### config.mk
export PLATFORM = asap7
export DESIGN_NAME = cdb_broadcaster
export DESIGN_NICKNAME = d
export VERILOG_FILES = /design/src/rtl/tomasulo_pkg.sv /design/src/rtl/rr_arbiter.sv /design/src/rtl/cdb_broadcaster.sv
export SDC_FILE = /design/constraint.sdc
export NUM_CORES = 1
export LEC_CHECK = 0
export BUFFER_PORTS_ARGS = -buffer_cell BUFx2_ASAP7_75t_R
export CAP_MARGIN = 20
export CELL_PAD_IN_SITES_DETAIL_PLACEMENT = 0
export CELL_PAD_IN_SITES_GLOBAL_PLACEMENT = 1
export CORE_ASPECT_RATIO = 0.7
export CORE_UTILIZATION = 35
export CORNER = BC
export CTS_CLUSTER_DIAMETER = 40
export CTS_CLUSTER_SIZE = 20
export DETAILED_ROUTE_END_ITERATION = 8
export HOLD_SLACK_MARGIN = 5.0
export PLACE_DENSITY = 0.88
export SLEW_MARGIN = 20
export SYNTH_ARGS = -nofsm -noshare
export SYNTH_HDL_FRONTEND = slang
export SYNTH_HIERARCHICAL = 1
export SYNTH_MINIMUM_KEEP_SIZE = 0
export SYNTH_SLANG_ARGS = --single-unit
### constraint.sdc
# times in ps, capacitances in fF
create_clock -name clk -period 466 [get_ports clk]
set_input_delay 46.6 -clock clk [delete_from_list [all_inputs] [get_ports clk]]
set_output_delay 46.6 -clock clk [all_outputs]
set_load 0.5 [all_outputs]
### src/rtl/tomasulo_pkg.sv
// rtl/tomasulo_pkg.sv - shared Tomasulo core widths, reserved tag and CDB bus type
package tomasulo_pkg;

    localparam int TAG_W       = 4;
    localparam int DATA_W      = 32;
    localparam int NUM_SRC_DEF = 4;

    // Tag 0 marks "operand ready" in the reservation stations, so it never names a producer
    localparam logic [TAG_W-1:0] TAG_NONE = '0;

    typedef struct packed {
        logic              valid;
        logic [TAG_W-1:0]  tag;
        logic [DATA_W-1:0] data;
    } cdb_bus_t;

endpackage

### src/rtl/rr_arbiter.sv
// rtl/rr_arbiter.sv - round-robin arbiter owning rr_ptr; grant is one-hot plus index
module rr_arbiter #(
    parameter int NUM_SRC = tomasulo_pkg::NUM_SRC_DEF,
    parameter int IDX_W   = (NUM_SRC > 1) ? $clog2(NUM_SRC) : 1
) (
    input  logic               clk,
    input  logic               rst_n,
    input  logic [NUM_SRC-1:0] req_i,
    input  logic               en_i,
    output logic [NUM_SRC-1:0] grant_o,
    output logic               grant_valid_o,
    output logic [IDX_W-1:0]   grant_idx_o
);

    logic [IDX_W-1:0] rr_ptr_q, rr_ptr_d;
    logic             found;

    // Scan starting at rr_ptr and wrap; the first requester seen wins
    always_comb begin
        grant_o     = '0;
        grant_idx_o = '0;
        found       = 1'b0;
        for (int k = 0; k < NUM_SRC; k++) begin
            int j;
            j = int'(rr_ptr_q) + k;
            if (j >= NUM_SRC) j = j - NUM_SRC;
            if (en_i && !found && req_i[j]) begin
                found       = 1'b1;
                grant_o[j]  = 1'b1;
                grant_idx_o = IDX_W'(j);
            end
        end
        grant_valid_o = found;
    end

    always_comb begin
        rr_ptr_d = rr_ptr_q;
        if (found) begin
            rr_ptr_d = (grant_idx_o == IDX_W'(NUM_SRC - 1)) ? '0 : grant_idx_o + 1'b1;
        end
    end

    always_ff @(posedge clk) begin
        if (!rst_n) rr_ptr_q <= '0;
        else        rr_ptr_q <= rr_ptr_d;
    end

endmodule

### src/rtl/cdb_broadcaster.sv
// rtl/cdb_broadcaster.sv - CDB producer: round-robin pick, registered broadcast; CDB_TAG_CHECK_EN adds tag-0 trap
module cdb_broadcaster #(
    parameter int NUM_SRC = tomasulo_pkg::NUM_SRC_DEF,
    parameter int TAG_W   = tomasulo_pkg::TAG_W,
    parameter int DATA_W  = tomasulo_pkg::DATA_W
) (
    input  logic                      clk,
    input  logic                      rst_n,
    input  logic [NUM_SRC-1:0]        req_valid_i,
    input  logic [NUM_SRC*TAG_W-1:0]  req_tag_i,
    input  logic [NUM_SRC*DATA_W-1:0] req_data_i,
    output logic [NUM_SRC-1:0]        req_ready_o,
    input  logic                      cdb_hold_i,
    output logic                      cdb_valid_o,
    output logic [TAG_W-1:0]          cdb_tag_o,
    output logic [DATA_W-1:0]         cdb_data_o,
    output logic                      busy_o
`ifdef CDB_TAG_CHECK_EN
    ,
    output logic                      err_tag_zero_o
`endif
);
    import tomasulo_pkg::*;

    localparam int IDX_W = (NUM_SRC > 1) ? $clog2(NUM_SRC) : 1;

    logic              gnt_valid;
    logic [IDX_W-1:0]  gnt_idx;
    logic [TAG_W-1:0]  win_tag;
    logic [DATA_W-1:0] win_data;
    logic              bcast;

    logic              cdb_valid_q, cdb_valid_d;
    logic [TAG_W-1:0]  cdb_tag_q, cdb_tag_d;
    logic [DATA_W-1:0] cdb_data_q, cdb_data_d;

    // Reset gates the enable so requesters never see ready while rst_n is low
    rr_arbiter #(
        .NUM_SRC (NUM_SRC),
        .IDX_W   (IDX_W)
    ) u_arb (
        .clk           (clk),
        .rst_n         (rst_n),
        .req_i         (req_valid_i),
        .en_i          (rst_n & ~cdb_hold_i),
        .grant_o       (req_ready_o),
        .grant_valid_o (gnt_valid),
        .grant_idx_o   (gnt_idx)
    );

    assign win_tag  = req_tag_i[gnt_idx*TAG_W +: TAG_W];
    assign win_data = req_data_i[gnt_idx*DATA_W +: DATA_W];

`ifdef CDB_TAG_CHECK_EN
    assign bcast = gnt_valid && (win_tag != TAG_NONE);
`else
    assign bcast = gnt_valid;
`endif

    // Idle cycles drive zeros so snooping stations never match a stale tag
    always_comb begin
        cdb_valid_d = bcast;
        cdb_tag_d   = bcast ? win_tag  : '0;
        cdb_data_d  = bcast ? win_data : '0;
    end

    always_ff @(posedge clk) begin
        if (!rst_n) begin
            cdb_valid_q <= 1'b0;
            cdb_tag_q   <= '0;
            cdb_data_q  <= '0;
        end else begin
            cdb_valid_q <= cdb_valid_d;
            cdb_tag_q   <= cdb_tag_d;
            cdb_data_q  <= cdb_data_d;
        end
    end

`ifdef CDB_TAG_CHECK_EN
    logic err_q, err_d;

    assign err_d = err_q | (gnt_valid && (win_tag == TAG_NONE));

    always_ff @(posedge clk) begin
        if (!rst_n) err_q <= 1'b0;
        else        err_q <= err_d;
    end

    assign err_tag_zero_o = err_q;
`endif

    assign cdb_valid_o = cdb_valid_q;
    assign cdb_tag_o   = cdb_tag_q;
    assign cdb_data_o  = cdb_data_q;
    assign busy_o      = (|req_valid_i) | cdb_valid_q;

endmodule

======== Yosys cells after proc, flatten, opt, wreduce, memory -nomap -nowiden ========
Cells that the tools add are included.
W data, S select, Z words.
operators by class
  $add $sub $neg .......................... 8
  $lt $le $gt $ge ......................... 12
  equal/unequal tests ..................... 1
  shift operators ......................... 2
  mux-type cells .......................... 37
  bitwise logic cells ..................... 6
  reduce and logical (&&, ||, !) cells .... 16
operators by type and width
  operator                 count
  $ge A32 B1 Y1 const B    4
  $lt A32 B4 Y1 const B    4
  $mux W32                 4
  $shiftx A128 B8 Y32      1
  $ge A32 B4 Y1 const B    3
  $sub A32 B4 Y32 const B  3
  $mux W1                  16
  $mux W4                  4
  $shiftx A16 B5 Y4        1
  $or A4 B4 Y4             3
  $logic_and A1 B1 Y1      11
  $mux W2                  5
  $bmux W1 S2              4
  $demux W1 S2             4
  $add A2 B2 Y3 const B    2
  $reduce_or A4 Y1         1
  $sub A2 B3 Y4 const B    1
  $add A2 B1 Y3 const B    1
  $ge A2 B3 Y1 const B     1
  $logic_not A1 Y1         3
  $add A2 B1 Y2 const B    1
  $eq A2 B2 Y1 const B     1
  $reduce_and A2 Y1        1
  $and A1 B1 Y1            1
  other kinds (2)          2
word-level totals
  register bits ........................... 39
  output and inout bits ................... 42
  word-level logic and storage cells ...... 86

======== Depth between registers and ports, before layout ========
Gate-level depths: netlist of run 1.
  word-level depth ........................ 21
  gate-level depth with buffers ........... 14
  depth with buffers taken out ............ 11

======== Cells and area by module ========
The synthesis of run 1 kept the hierarchy.
modules (own cells, without submodules)
  module           instances  cells each  area each (sq um)  seq. area each (sq um)
  cdb_broadcaster  1          283         33.505             10.789
  rr_arbiter       1          52          6.313              0.583

======== Worst setup path after synthesis of run 1 ========
OpenSTA, ideal clock, no wires.
  path type ............................... input-to-reg
  start ................................... in cdb_hold_i
  end ..................................... reg cdb_data_q[22], in the netlist cdb_data_o[22]
  setup time .............................. 15.1 ps
  arrival time ............................ 276.0 ps
  required time ........................... 450.9 ps
  path slack .............................. 174.9 ps
  stages .................................. 14
  cells stage by stage .................... INVx1 -> AND2x2 -> BUFx6f -> AND2x2 -> OA211x2 -> AO21x2 -> AND3x4 -> AO21x2 -> AND2x2 -> BUFx12f -> INVx4 -> BUFx3 -> AO21x1 -> AO22x2
between the ends
  longest elaborated chain between the ends .. 17
  elaborated cells between the ends (all ways) .. 22
  classes of those cells .................. 1 x shift; 8 x mux; 2 x bitwise; 11 x reduce/logical
RTL lines
  item                               RTL line               source
  start, declared                    cdb_broadcaster.sv:13  input logic cdb_hold_i,
  $not A1 Y1 *                       cdb_broadcaster.sv:45  .en_i (rst_n & ~cdb_hold_i),
  $and A1 B1 Y1 *                    cdb_broadcaster.sv:45
  $logic_and A1 B1 Y1                rr_arbiter.sv:27       if (en_i && !found && req_i[j]) begin
  $mux W1                            rr_arbiter.sv:27
  $logic_not A1 Y1                   rr_arbiter.sv:27
  $logic_and A1 B1 Y1 (2 in series)  rr_arbiter.sv:27
  $mux W1                            rr_arbiter.sv:27
  $logic_not A1 Y1                   rr_arbiter.sv:27
  $logic_and A1 B1 Y1 (2 in series)  rr_arbiter.sv:27
  $mux W1                            rr_arbiter.sv:27
  $logic_not A1 Y1                   rr_arbiter.sv:27
  $logic_and A1 B1 Y1 (2 in series)  rr_arbiter.sv:27
  $mux W2 *                          rr_arbiter.sv:27
  named net gnt_idx[1]               cdb_broadcaster.sv:28  logic [IDX_W-1:0] gnt_idx;
  $shiftx A128 B8 Y32 *              cdb_broadcaster.sv:52  assign win_data = req_data_i[gnt_idx*DATA_W +: DATA_W];
  end signal, assigned               cdb_broadcaster.sv:75  cdb_data_q <= cdb_data_d;
  end, declared                      cdb_broadcaster.sv:35  logic [DATA_W-1:0] cdb_data_q, cdb_data_d;
The timed path passes the listed nets; every way through them passes the cells marked *.
A chain may end at the register's enable or synchronous reset.

======== Worst setup path after layout of run 1 ========
  start ................................... reg u_arb.rr_ptr_q[0]
  end ..................................... reg cdb_data_q[22], in the netlist cdb_data_o[22]
between the ends
  longest elaborated chain between the ends .. 20
  elaborated cells between the ends (all ways) .. 47
  classes of those cells .................. 7 x add/sub; 4 x order compare; 1 x shift; 24 x mux; 11 x reduce/logical
RTL lines
  item                                                      RTL line               source
  start, declared                                           rr_arbiter.sv:15       logic [IDX_W-1:0] rr_ptr_q, rr_ptr_d;
  start signal, assigned                                    rr_arbiter.sv:45       else rr_ptr_q <= rr_ptr_d;
  branches (longest 18 deep; another with $sub A32 B4 Y32)  -
  $mux W2 *                                                 rr_arbiter.sv:27
  named net gnt_idx[1]                                      cdb_broadcaster.sv:28
  $shiftx A128 B8 Y32 *                                     cdb_broadcaster.sv:52
Mark *: on every way through the listed nets, which the timed path passes. The select of a mux whose other input is x is not followed.

==> results of run 1 <==
## per-stage QoR
step	cells	hold slack (ps)	setup WS [ps]
global placement	569	67.26	93.13
finish	577	22.23	110.9
detailed placement	569	68.11	89.58
floorplan	335	48.83	174.9
CTS	577	21.43	122.5
global route	577	20.56	100.5
## cell families after synthesis
group	after synthesis	synth area share, %
AO/OA/AOI/OAI	137	38.15
AND/OR/NAND/NOR	90	20.58
buffers and inverters	69	12.71
flip-flops	39	28.56
## cell type report
cell class              count  area [um^2]
flip-flops and latches     39        11.37
inverters                  44        1.997
repair buffers            195        14.32
clock buffers               8       0.8165
fillers                   583        55.89
multi-input cells         227        23.39
well taps                  64        1.866
## power breakdown
group / switching [mW] / internal, mW
Combinational: 0.214 / 0.276
Sequential: 0.0119 / 0.183
Clock: 0.0430 / 0.0388
## flip-flops by register name, summed over array words and instances, names as in the netlist
register and flops:
cdb_data_o 32, u_arb/rr_ptr_q 2, cdb_tag_o 4, cdb_valid_o 1
## final timing paths
check	to
setup / recovery	cdb_data_o[22]
hold reg to reg	u_arb/rr_ptr_q[0]
hold / removal	cdb_valid_o
setup reg to reg	cdb_data_o[22]
## worst max-delay path: stages (launching register included)
cell      delay [ps]
DFFHQNx1          58
INVx3             22
OA211x2           28
OA21x2            21
AO21x1            20
AO211x2           29
AND2x2            45
BUFx3             44
AND2x2            21
AO21x1            11
AO22x2            17
## synth_stat cells
master | number | area share, %
AO221x1 | 1 | 0.37
BUFx3 | 7 | 1.5
INVx3 | 1 | 0.18
AO21x1 | 76 | 17
AND2x4 | 1 | 0.37
AO21x2 | 4 | 1.0
DFFHQNx1 | 39 | 29
AO31x2 | 1 | 0.59
OR3x1 | 1 | 0.22
BUFx2 | 4 | 0.73
AO22x1 | 2 | 0.66
OA31x2 | 1 | 0.55
AND3x4 | 2 | 1.0
OAI22x1 | 1 | 0.37
OA211x2 | 4 | 1.2
OAI21x1 | 2 | 0.59
INVx1 | 42 | 4.6
AO22x2 | 36 | 13
OR2x2 | 2 | 0.44
BUFx6f | 13 | 4.8
OA21x2 | 5 | 1.3
AOI22x1 | 1 | 0.37
AND3x1 | 3 | 0.66
OR5x1 | 1 | 0.29
AND2x2 | 80 | 18
AO211x2 | 1 | 0.59
AOI21x1 | 1 | 0.29
INVx4 | 1 | 0.22
OA222x2 | 1 | 0.44
BUFx12f | 1 | 0.66
## layer usage
| metal | global-route usage [%] | vias up | wire, um |
|---|---|---|---|
| M3 | 12.99 | 293 | 405 |
| M2 | 19.34 | 1774 | 425 |
| M5 | 3.901 | 0 | 86 |
| M4 | 4.963 | 90 | 198 |
| M7 | 0 | - | 0 |
| M1 | - | 1487 | - |
| M6 | 0 | 0 | 0 |
==> results.cfg, run 1 <==
[clock_network]
cts_sinks = 39
cts_root_buffer = BUFx4
cts_setup_buffers = 0
cts_made_buffers = 5
htreeDepth = 2
ctsHoldBuffers = 0
cts_tree = done
path_clk_slew_ps = 17
post_cts_resized = 0
max-clock-path-buffers = 2
clock_latency_ps = 41

[timing]
post-route-period-util_pct = 76.20
tightest_slew_ps = 184.1
max_freq_ghz = 2.816
hold_violations = 0
drv_slew = 0
finClkSkew_ps = 1.688
period_needed_ps = 355.1
tns_ps = 0
slew_headroom_pct = 42.48
rsz0062_at_grt = false
setup_viol = 0

[detailed_routing]
antenna_left = 0
first_pass_iters = 2
vias_per_cell = 6.315
routed_wl_um = 1116
drt_drc_violations_left = 0
drt_iter0_drc = 125
vias = 3644
wire_per_inst_um = 1.934

[global_route]
grt_remaining_overflow = 0
gr-usage-all-layers_pct = 8.242
grt_pass1_wl_um = 1711
grt_max_degree = 39
grt_pass1_vias = 3628

[layout]
area_delta_synth_final_pct = 35.01
layout_common_cells = BUFx2 (193), AND2x2 (80), AO21x1 (76), INVx1 (42), DFFHQNx1 (39)
fin_util_pct = 49.03
drive_above_1_share_pct = 66.86
diodes = 0
fin_area_um2 = 53.76
layout_commonest_cell = BUFx2
nets = 663

[floorplanning]
rows = 32
io_pins = 193
die_area_um2 = 161.1
die_w_um = 14.75
initial_utilization_pct = 36.32
fp.dieH_um = 10.92
core-area_um2 = 109.6

[worst_setup_path]
critPathMaxFanout = 38
reg2reg_slack_ps = 111
critPathLaunchType = register
reg2reg_depth = 10
crit_arrival_ps = 391
criticalPathCategory = register to register
cp-startpoint = u_arb/rr_ptr_q[0]
r2r_start = u_arb/rr_ptr_q[0]
crit_required_ps = 502
worst_setup_path_end_kind = register

[worst_hold_path]
hp-start = rst_n
whs_path_depth = 2
min_path_type = primary input to register

[placement]
port_buffers = 192
gp_congestion = 0.5853
dp_hpwl_um = 884.2
placed_area_um2 = 52.94

[power_and_ir_drop]
ir_worst_vdd_v = 0.002843
leakagePower_nw = 34.47
total_power_mw = 0.7671
powerDensity_nw_per_um2 = 14270

[synthesis]
ys_ff_latch = 39
synth_warnings = 33
yosysUniqueCellTypes = 30
synth_seq_area_share_pct = 28.56
syn_avg_cell_area_um2 = 0.1189
synth_area_um2 = 39.82
synth_cells = 335
synth_nets = 486

[run]
maxCapViolCount = 0

[outcome]
status = completed
Power figures use the tool's default switching activity.
==> run 2: changes to the inputs <==
--- a/config.mk
+++ b/config.mk
@@ -10,13 +10,13 @@
 export CELL_PAD_IN_SITES_DETAIL_PLACEMENT = 0
 export CELL_PAD_IN_SITES_GLOBAL_PLACEMENT = 1
 export CORE_ASPECT_RATIO = 0.7
-export CORE_UTILIZATION = 35
+export CORE_UTILIZATION = 32
 export CORNER = BC
 export CTS_CLUSTER_DIAMETER = 40
 export CTS_CLUSTER_SIZE = 20
 export DETAILED_ROUTE_END_ITERATION = 8
 export HOLD_SLACK_MARGIN = 5.0
-export PLACE_DENSITY = 0.88
+export PLACE_DENSITY = 0.82
 export SLEW_MARGIN = 20
 export SYNTH_ARGS = -nofsm -noshare
 export SYNTH_HDL_FRONTEND = slang
==> constraint.sdc (replaced) <==
# times in ps, capacitances in fF
create_clock -name clk -period 330 [get_ports clk]
set_input_delay 33 -clock clk [delete_from_list [all_inputs] [get_ports clk]]
set_output_delay 33 -clock clk [all_outputs]
set_load 0.5 [all_outputs]
==> run 2 against run 1 <==
Effect of this change:
- fmax grew 17%
- routed wire length grew 1.9%
- count of clock-buffer cells in the layout shrank 1
- first-iteration DRC count shrank 34%
- global-route usage shrank 0.35 points
- sequential power grew 41%
- critical path depth is the same
- sequential share of layout area shrank 0.34 points
- largest power group unchanged
- worst setup slack lost 85 ps
==> results.cfg, run 2 (synthesis gave the netlist of run 1 again) <==
[clock_network]
htreeDepth = 2
cts_tree = done
cts_sinks = 39
ctsHoldBuffers = 0
cts_setup_buffers = 0
path_clk_slew_ps = 19
cts_made_buffers = 5
cts_root_buffer = BUFx4
clock_latency_ps = 42
max-clock-path-buffers = 2
post_cts_resized = 0

[floorplanning]
rows = 34
initial_utilization_pct = 32.65
die_w_um = 15.33
fp.dieH_um = 11.33
die_area_um2 = 173.7
io_pins = 193
core-area_um2 = 121.9

[worst_setup_path]
critPathMaxFanout = 28
criticalPathCategory = register to register
worst-path-buf-inv = 1
cp_slowest_cell = DFFHQNx1
cp_slowest_stage_delay_ps = 59
crit_arrival_ps = 345
crit_required_ps = 371
crit_family = compound AO/OA/AOI/OAI gates
path_cells = OR2x2 > OA211x2 > OA21x2 > AO21x1 > AO211x2 > AND2x2 > BUFx3 > AND2x2 > AO21x1 > AO22x2
worst_setup_path_end_kind = register
critPathLaunchType = register

[outcome]
status = completed

[timing]
hold_violations = 0
tightest_slew_ps = 56.97
period_needed_ps = 304.1
rsz0062_at_grt = false
slew_headroom_pct = 82.20
setup_viol = 0
finClkSkew_ps = 2.426
post-route-period-util_pct = 92.17
drv_slew = 0
max_freq_ghz = 3.288
tns_ps = 0

[global_route]
grt_pass1_wl_um = 1704
grt_remaining_overflow = 0
grt_pass1_vias = 3698
gr-usage-all-layers_pct = 7.896
grt_max_degree = 39

[layout]
nets = 669
fill_cells = 641
area_delta_synth_final_pct = 37.20
drive_above_1_share_pct = 67.24
layout_commonest_cell = BUFx2
multi_input_area_um2 = 23.39
fin_area_um2 = 54.63
regArea_um2 = 11.37
largest_register_ff_count = 32
layout_common_cells = BUFx2 (192), AND2x2 (80), AO21x1 (76), INVx1 (42), DFFHQNx1 (39)
diodes = 0

[placement]
placed_area_um2 = 53.70
port_buffers = 192
gp_congestion = 0.5629
dp_hpwl_um = 927.2

[worst_hold_path]
min_path_type = primary input to register

[detailed_routing]
vias = 3634
first_pass_iters = 3
antenna_left = 0
drt_drc_violations_left = 0
vias_per_cell = 6.191
routed_wl_um = 1137
drt_iter0_drc = 83
wire_per_inst_um = 1.937

[power_and_ir_drop]
powerDensity_nw_per_um2 = 20410
ir_worst_vdd_v = 0.003726
leakagePower_nw = 35.25

[run]
maxCapViolCount = 0
==> run 2: stage by stage <==
| stage | utilization [%] | setup WS, ps | power, mW | hold WS [ps] | cells |
|---|---|---|---|---|---|
| floorplan | - | 52.48 | 0.9251 | 35.23 | 335 |
| global placement | 44.03 | 16.96 | 0.9879 | 53.81 | 579 |
| detailed placement | 44.03 | 11.12 | 0.9950 | 54.77 | 579 |
| CTS | 44.80 | 28.04 | 1.122 | 6.807 | 587 |
| global route | 44.80 | 18.04 | 1.158 | 6.761 | 587 |
| finish | 44.80 | 25.85 | 1.115 | 8.203 | 587 |
==> run 2: path summary, 6_finish.rpt <==
kind                                        start                 to  slack, ps  cells after the start
worst min register to register  u_arb/rr_ptr_q[0]  u_arb/rr_ptr_q[0]         84                      2
worst max-delay path            u_arb/rr_ptr_q[0]       cdb_tag_o[2]         26                     10
worst min-delay path                        rst_n        cdb_valid_o          8                      2
worst max register to register  u_arb/rr_ptr_q[0]       cdb_tag_o[2]         26                     10
==> run 2: power breakdown <==
group          internal, mW  switching, mW
clock network        0.0656         0.0644
registers             0.258         0.0165
logic                 0.399          0.311
total                 0.723          0.392
==> run 2: routing by layer <==
layer / track usage, % / wire length, um / share of wire (%)
M3: 13.68 / 442 / 39
M6: 0 / 0 / 0
M4: 3.700 / 160 / 14
M5: 5.133 / 116 / 10
M2: 16.71 / 418 / 37
M7: 0 / 0 / 0
==> run 2: layout make-up <==
| type | instances | share of cell area (%) |
|---|---|---|
| multi-input cells | 227 | 42.81 |
| repair buffers | 201 | 27.38 |
| flip-flops and latches | 39 | 20.82 |
| inverters | 44 | 3.656 |
| well taps | 68 | 3.630 |
| clock buffers | 7 | 1.575 |
| clock inverters | 1 | 0.1334 |
==> run 3: changes to the inputs <==
--- a/config.mk
+++ b/config.mk
@@ -10,7 +10,7 @@
 export CELL_PAD_IN_SITES_DETAIL_PLACEMENT = 0
 export CELL_PAD_IN_SITES_GLOBAL_PLACEMENT = 1
 export CORE_ASPECT_RATIO = 0.7
-export CORE_UTILIZATION = 32
+export CORE_UTILIZATION = 33
 export CORNER = BC
 export CTS_CLUSTER_DIAMETER = 40
 export CTS_CLUSTER_SIZE = 20
@@ -20,6 +20,4 @@
 export SLEW_MARGIN = 20
 export SYNTH_ARGS = -nofsm -noshare
 export SYNTH_HDL_FRONTEND = slang
-export SYNTH_HIERARCHICAL = 1
-export SYNTH_MINIMUM_KEEP_SIZE = 0
 export SYNTH_SLANG_ARGS = --single-unit
==> run 3 against run 2 <==
Effect of this change:
- sequential share of layout area shrank 1.1 points
- core utilization grew 0.30 points
- die area grew 3.9%
- total power shrank 44%
- synthesized cell count grew 8.1%
- critical path type is now register to output port
- largest power group unchanged
==> results.cfg, run 3 <==
[clock_network]
max-clock-path-buffers = 2
cts_sinks = 39
cts_tree = done
htreeDepth = 2
cts_made_buffers = 5
ctsHoldBuffers = 0
clock_latency_ps = 42
path_clk_slew_ps = 18
cts_root_buffer = BUFx4

[timing]
max_freq_ghz = 3.150
drv_slew = 0
setup_viol = 0
hold_violations = 0
finClkSkew_ps = 2.101
layout_setup_ws_ps = 12.55
slew_headroom_pct = 68.84
rsz0062_at_grt = false
period_needed_ps = 317.5
tightest_slew_ps = 99.72
tns_ps = 0
post-route-period-util_pct = 96.20

[synthesis]
yosysTopAreaCell = DFFHQNx1
synth_cells = 362
syn_avg_cell_area_um2 = 0.1186
synth_ff_type = DFFHQNx1
async_flop_share_pct = 0
synth_nets = 513
ys_ff_latch = 39
synth_area_um2 = 42.94
netlist_top_cells_count = AO21x1 (77), OA211x2 (73), INVx1 (47), DFFHQNx1 (39), AO22x2 (36)
synth_seq_area_share_pct = 26.49
synth.most_common_cell = AO21x1
synth_top_area_share_pct = 26.49
yosysUniqueCellTypes = 29
synth_warnings = 1
synth_area_leaders = DFFHQNx1 (26%), OA211x2 (20%), AO21x1 (16%)

[global_route]
grt_remaining_overflow = 0
gr-usage-all-layers_pct = 8.518
grt_pass1_wl_um = 2001
grt_pass1_vias = 4260
grt_max_degree = 73

[worst_hold_path]
whs_path_depth = 2
min_path_type = primary input to register

[detailed_routing]
antenna_left = 0
vias = 4325
drt_drc_violations_left = 0
first_pass_iters = 4
drt_iter0_drc = 120
routed_wl_um = 1288
wire_per_inst_um = 2.125
vias_per_cell = 7.137

[floorplanning]
die_area_um2 = 180.5
io_pins = 193
die_w_um = 15.63
fp.dieH_um = 11.54
rows = 35
initial_utilization_pct = 33.52
core-area_um2 = 128.1

[outcome]
status = completed

[layout]
nets = 686
layoutNonFillerInstCount = 606
layout_common_cells = BUFx2 (194), AO21x1 (76), OA211x2 (73), INVx1 (46), DFFHQNx1 (38)
layout_commonest_cell = BUFx2
area_delta_synth_final_pct = 34.53
drive_above_1_share_pct = 63.99
largest_register_ff_count = 32
diodes = 0

[worst_setup_path]
criticalPathCategory = register to output port
reg2reg_depth = 9
worst_setup_path_end_kind = output port
critPathMaxFanout = 27
crit_required_ps = 297
critPathLaunchType = register
crit_arrival_ps = 284

[placement]
port_buffers = 192
gp_congestion = 0.5586
dp.cells = 594
post-place-ws_ps = 25.22
dp_hpwl_um = 988.5

[power_and_ir_drop]
leakagePower_nw = 32.92
ir_worst_vdd_v = 0.001986
total_power_mw = 0.6277
powerDensity_nw_per_um2 = 10870

[run]
maxCapViolCount = 0
-- run 3: report_power, final --
part	switching (mW)	total, mW	leakage [nW]	internal (mW)
logic	0.115	0.275	25.9	0.160
clock network	0.0612	0.126	0.696	0.0645
registers	0.00811	0.227	6.36	0.218
-- run 3: routing by layer --
metal / global-route usage, % / vias to the layer above / routed length [um] / part of all wire, %
M1: - / 1682 / - / -
M2: 19.83 / 2164 / 498 / 39
M3: 14.02 / 386 / 492 / 38
M4: 5.069 / 93 / 221 / 17
M5: 3.336 / 0 / 75 / 5.8
M6: 0 / 0 / 0 / 0
M7: 0 / - / 0 / 0
-- run 3: area by class of cell --
type,instances,area [um^2]
clock buffer,8,0.8894
fill,664,70.32
inverter,48,2.129
multi-input combinational,233,25.75
sequential,39,11.39
tap,70,2.041
timing repair buffer,208,15.57
-- run 3: metrics by stage --
| step | hold slack [ps] | cell area (um^2) | utilization, % |
|---|---|---|---|
| global route | 12.17 | 57.77 | 45.10 |
| CTS | 11.99 | 57.69 | 45.04 |
| detailed placement | 59.08 | 56.38 | 44.02 |
| global placement | 58.60 | 56.38 | 44.02 |
| finish | 12.47 | 57.77 | 45.10 |
| floorplan | 46.27 | 42.94 | - |
-- run 3: cells by family (layout without fill, tap and decap cells) --
| logic type | Yosys count | after routing | share of synthesized area [%] |
|---|---|---|---|
| compound gates | 200 | 200 | 52.77 |
| buf+inv | 90 | 264 | 13.58 |
| flops | 39 | 39 | 26.49 |
| simple gates | 33 | 33 | 7.165 |
-- run 3: final timing paths --
path / from / end / slack [ps]
worst min register to register: u_arb.rr_ptr_q[1] / u_arb.rr_ptr_q[1] / 67
worst max-delay path: u_arb.rr_ptr_q[0] / req_ready_o[2] / 13
worst min-delay path: rst_n / cdb_valid_o / 12
worst max register to register: u_arb.rr_ptr_q[0] / cdb_data_o[14] / 42
-- run 3: worst max-delay path, stage by stage (launching register included) --
cell and delay (ps):
DFFHQNx2 51, BUFx3 18, AND2x2 16, AO21x1 22
AO21x1 17, AO221x1 28, OAI21x1 16, BUFx4f 29
INVx2 11, AND2x2 16, BUFx2 13
-- run 3: repair_timing --
action | in CTS | in global routing
pin swaps | 0 | 0
cloned | 0 | 0
endpoints found under the setup margin | 3 | 2
setup buffers | 4 | 0
resized for setup | 1 | 3
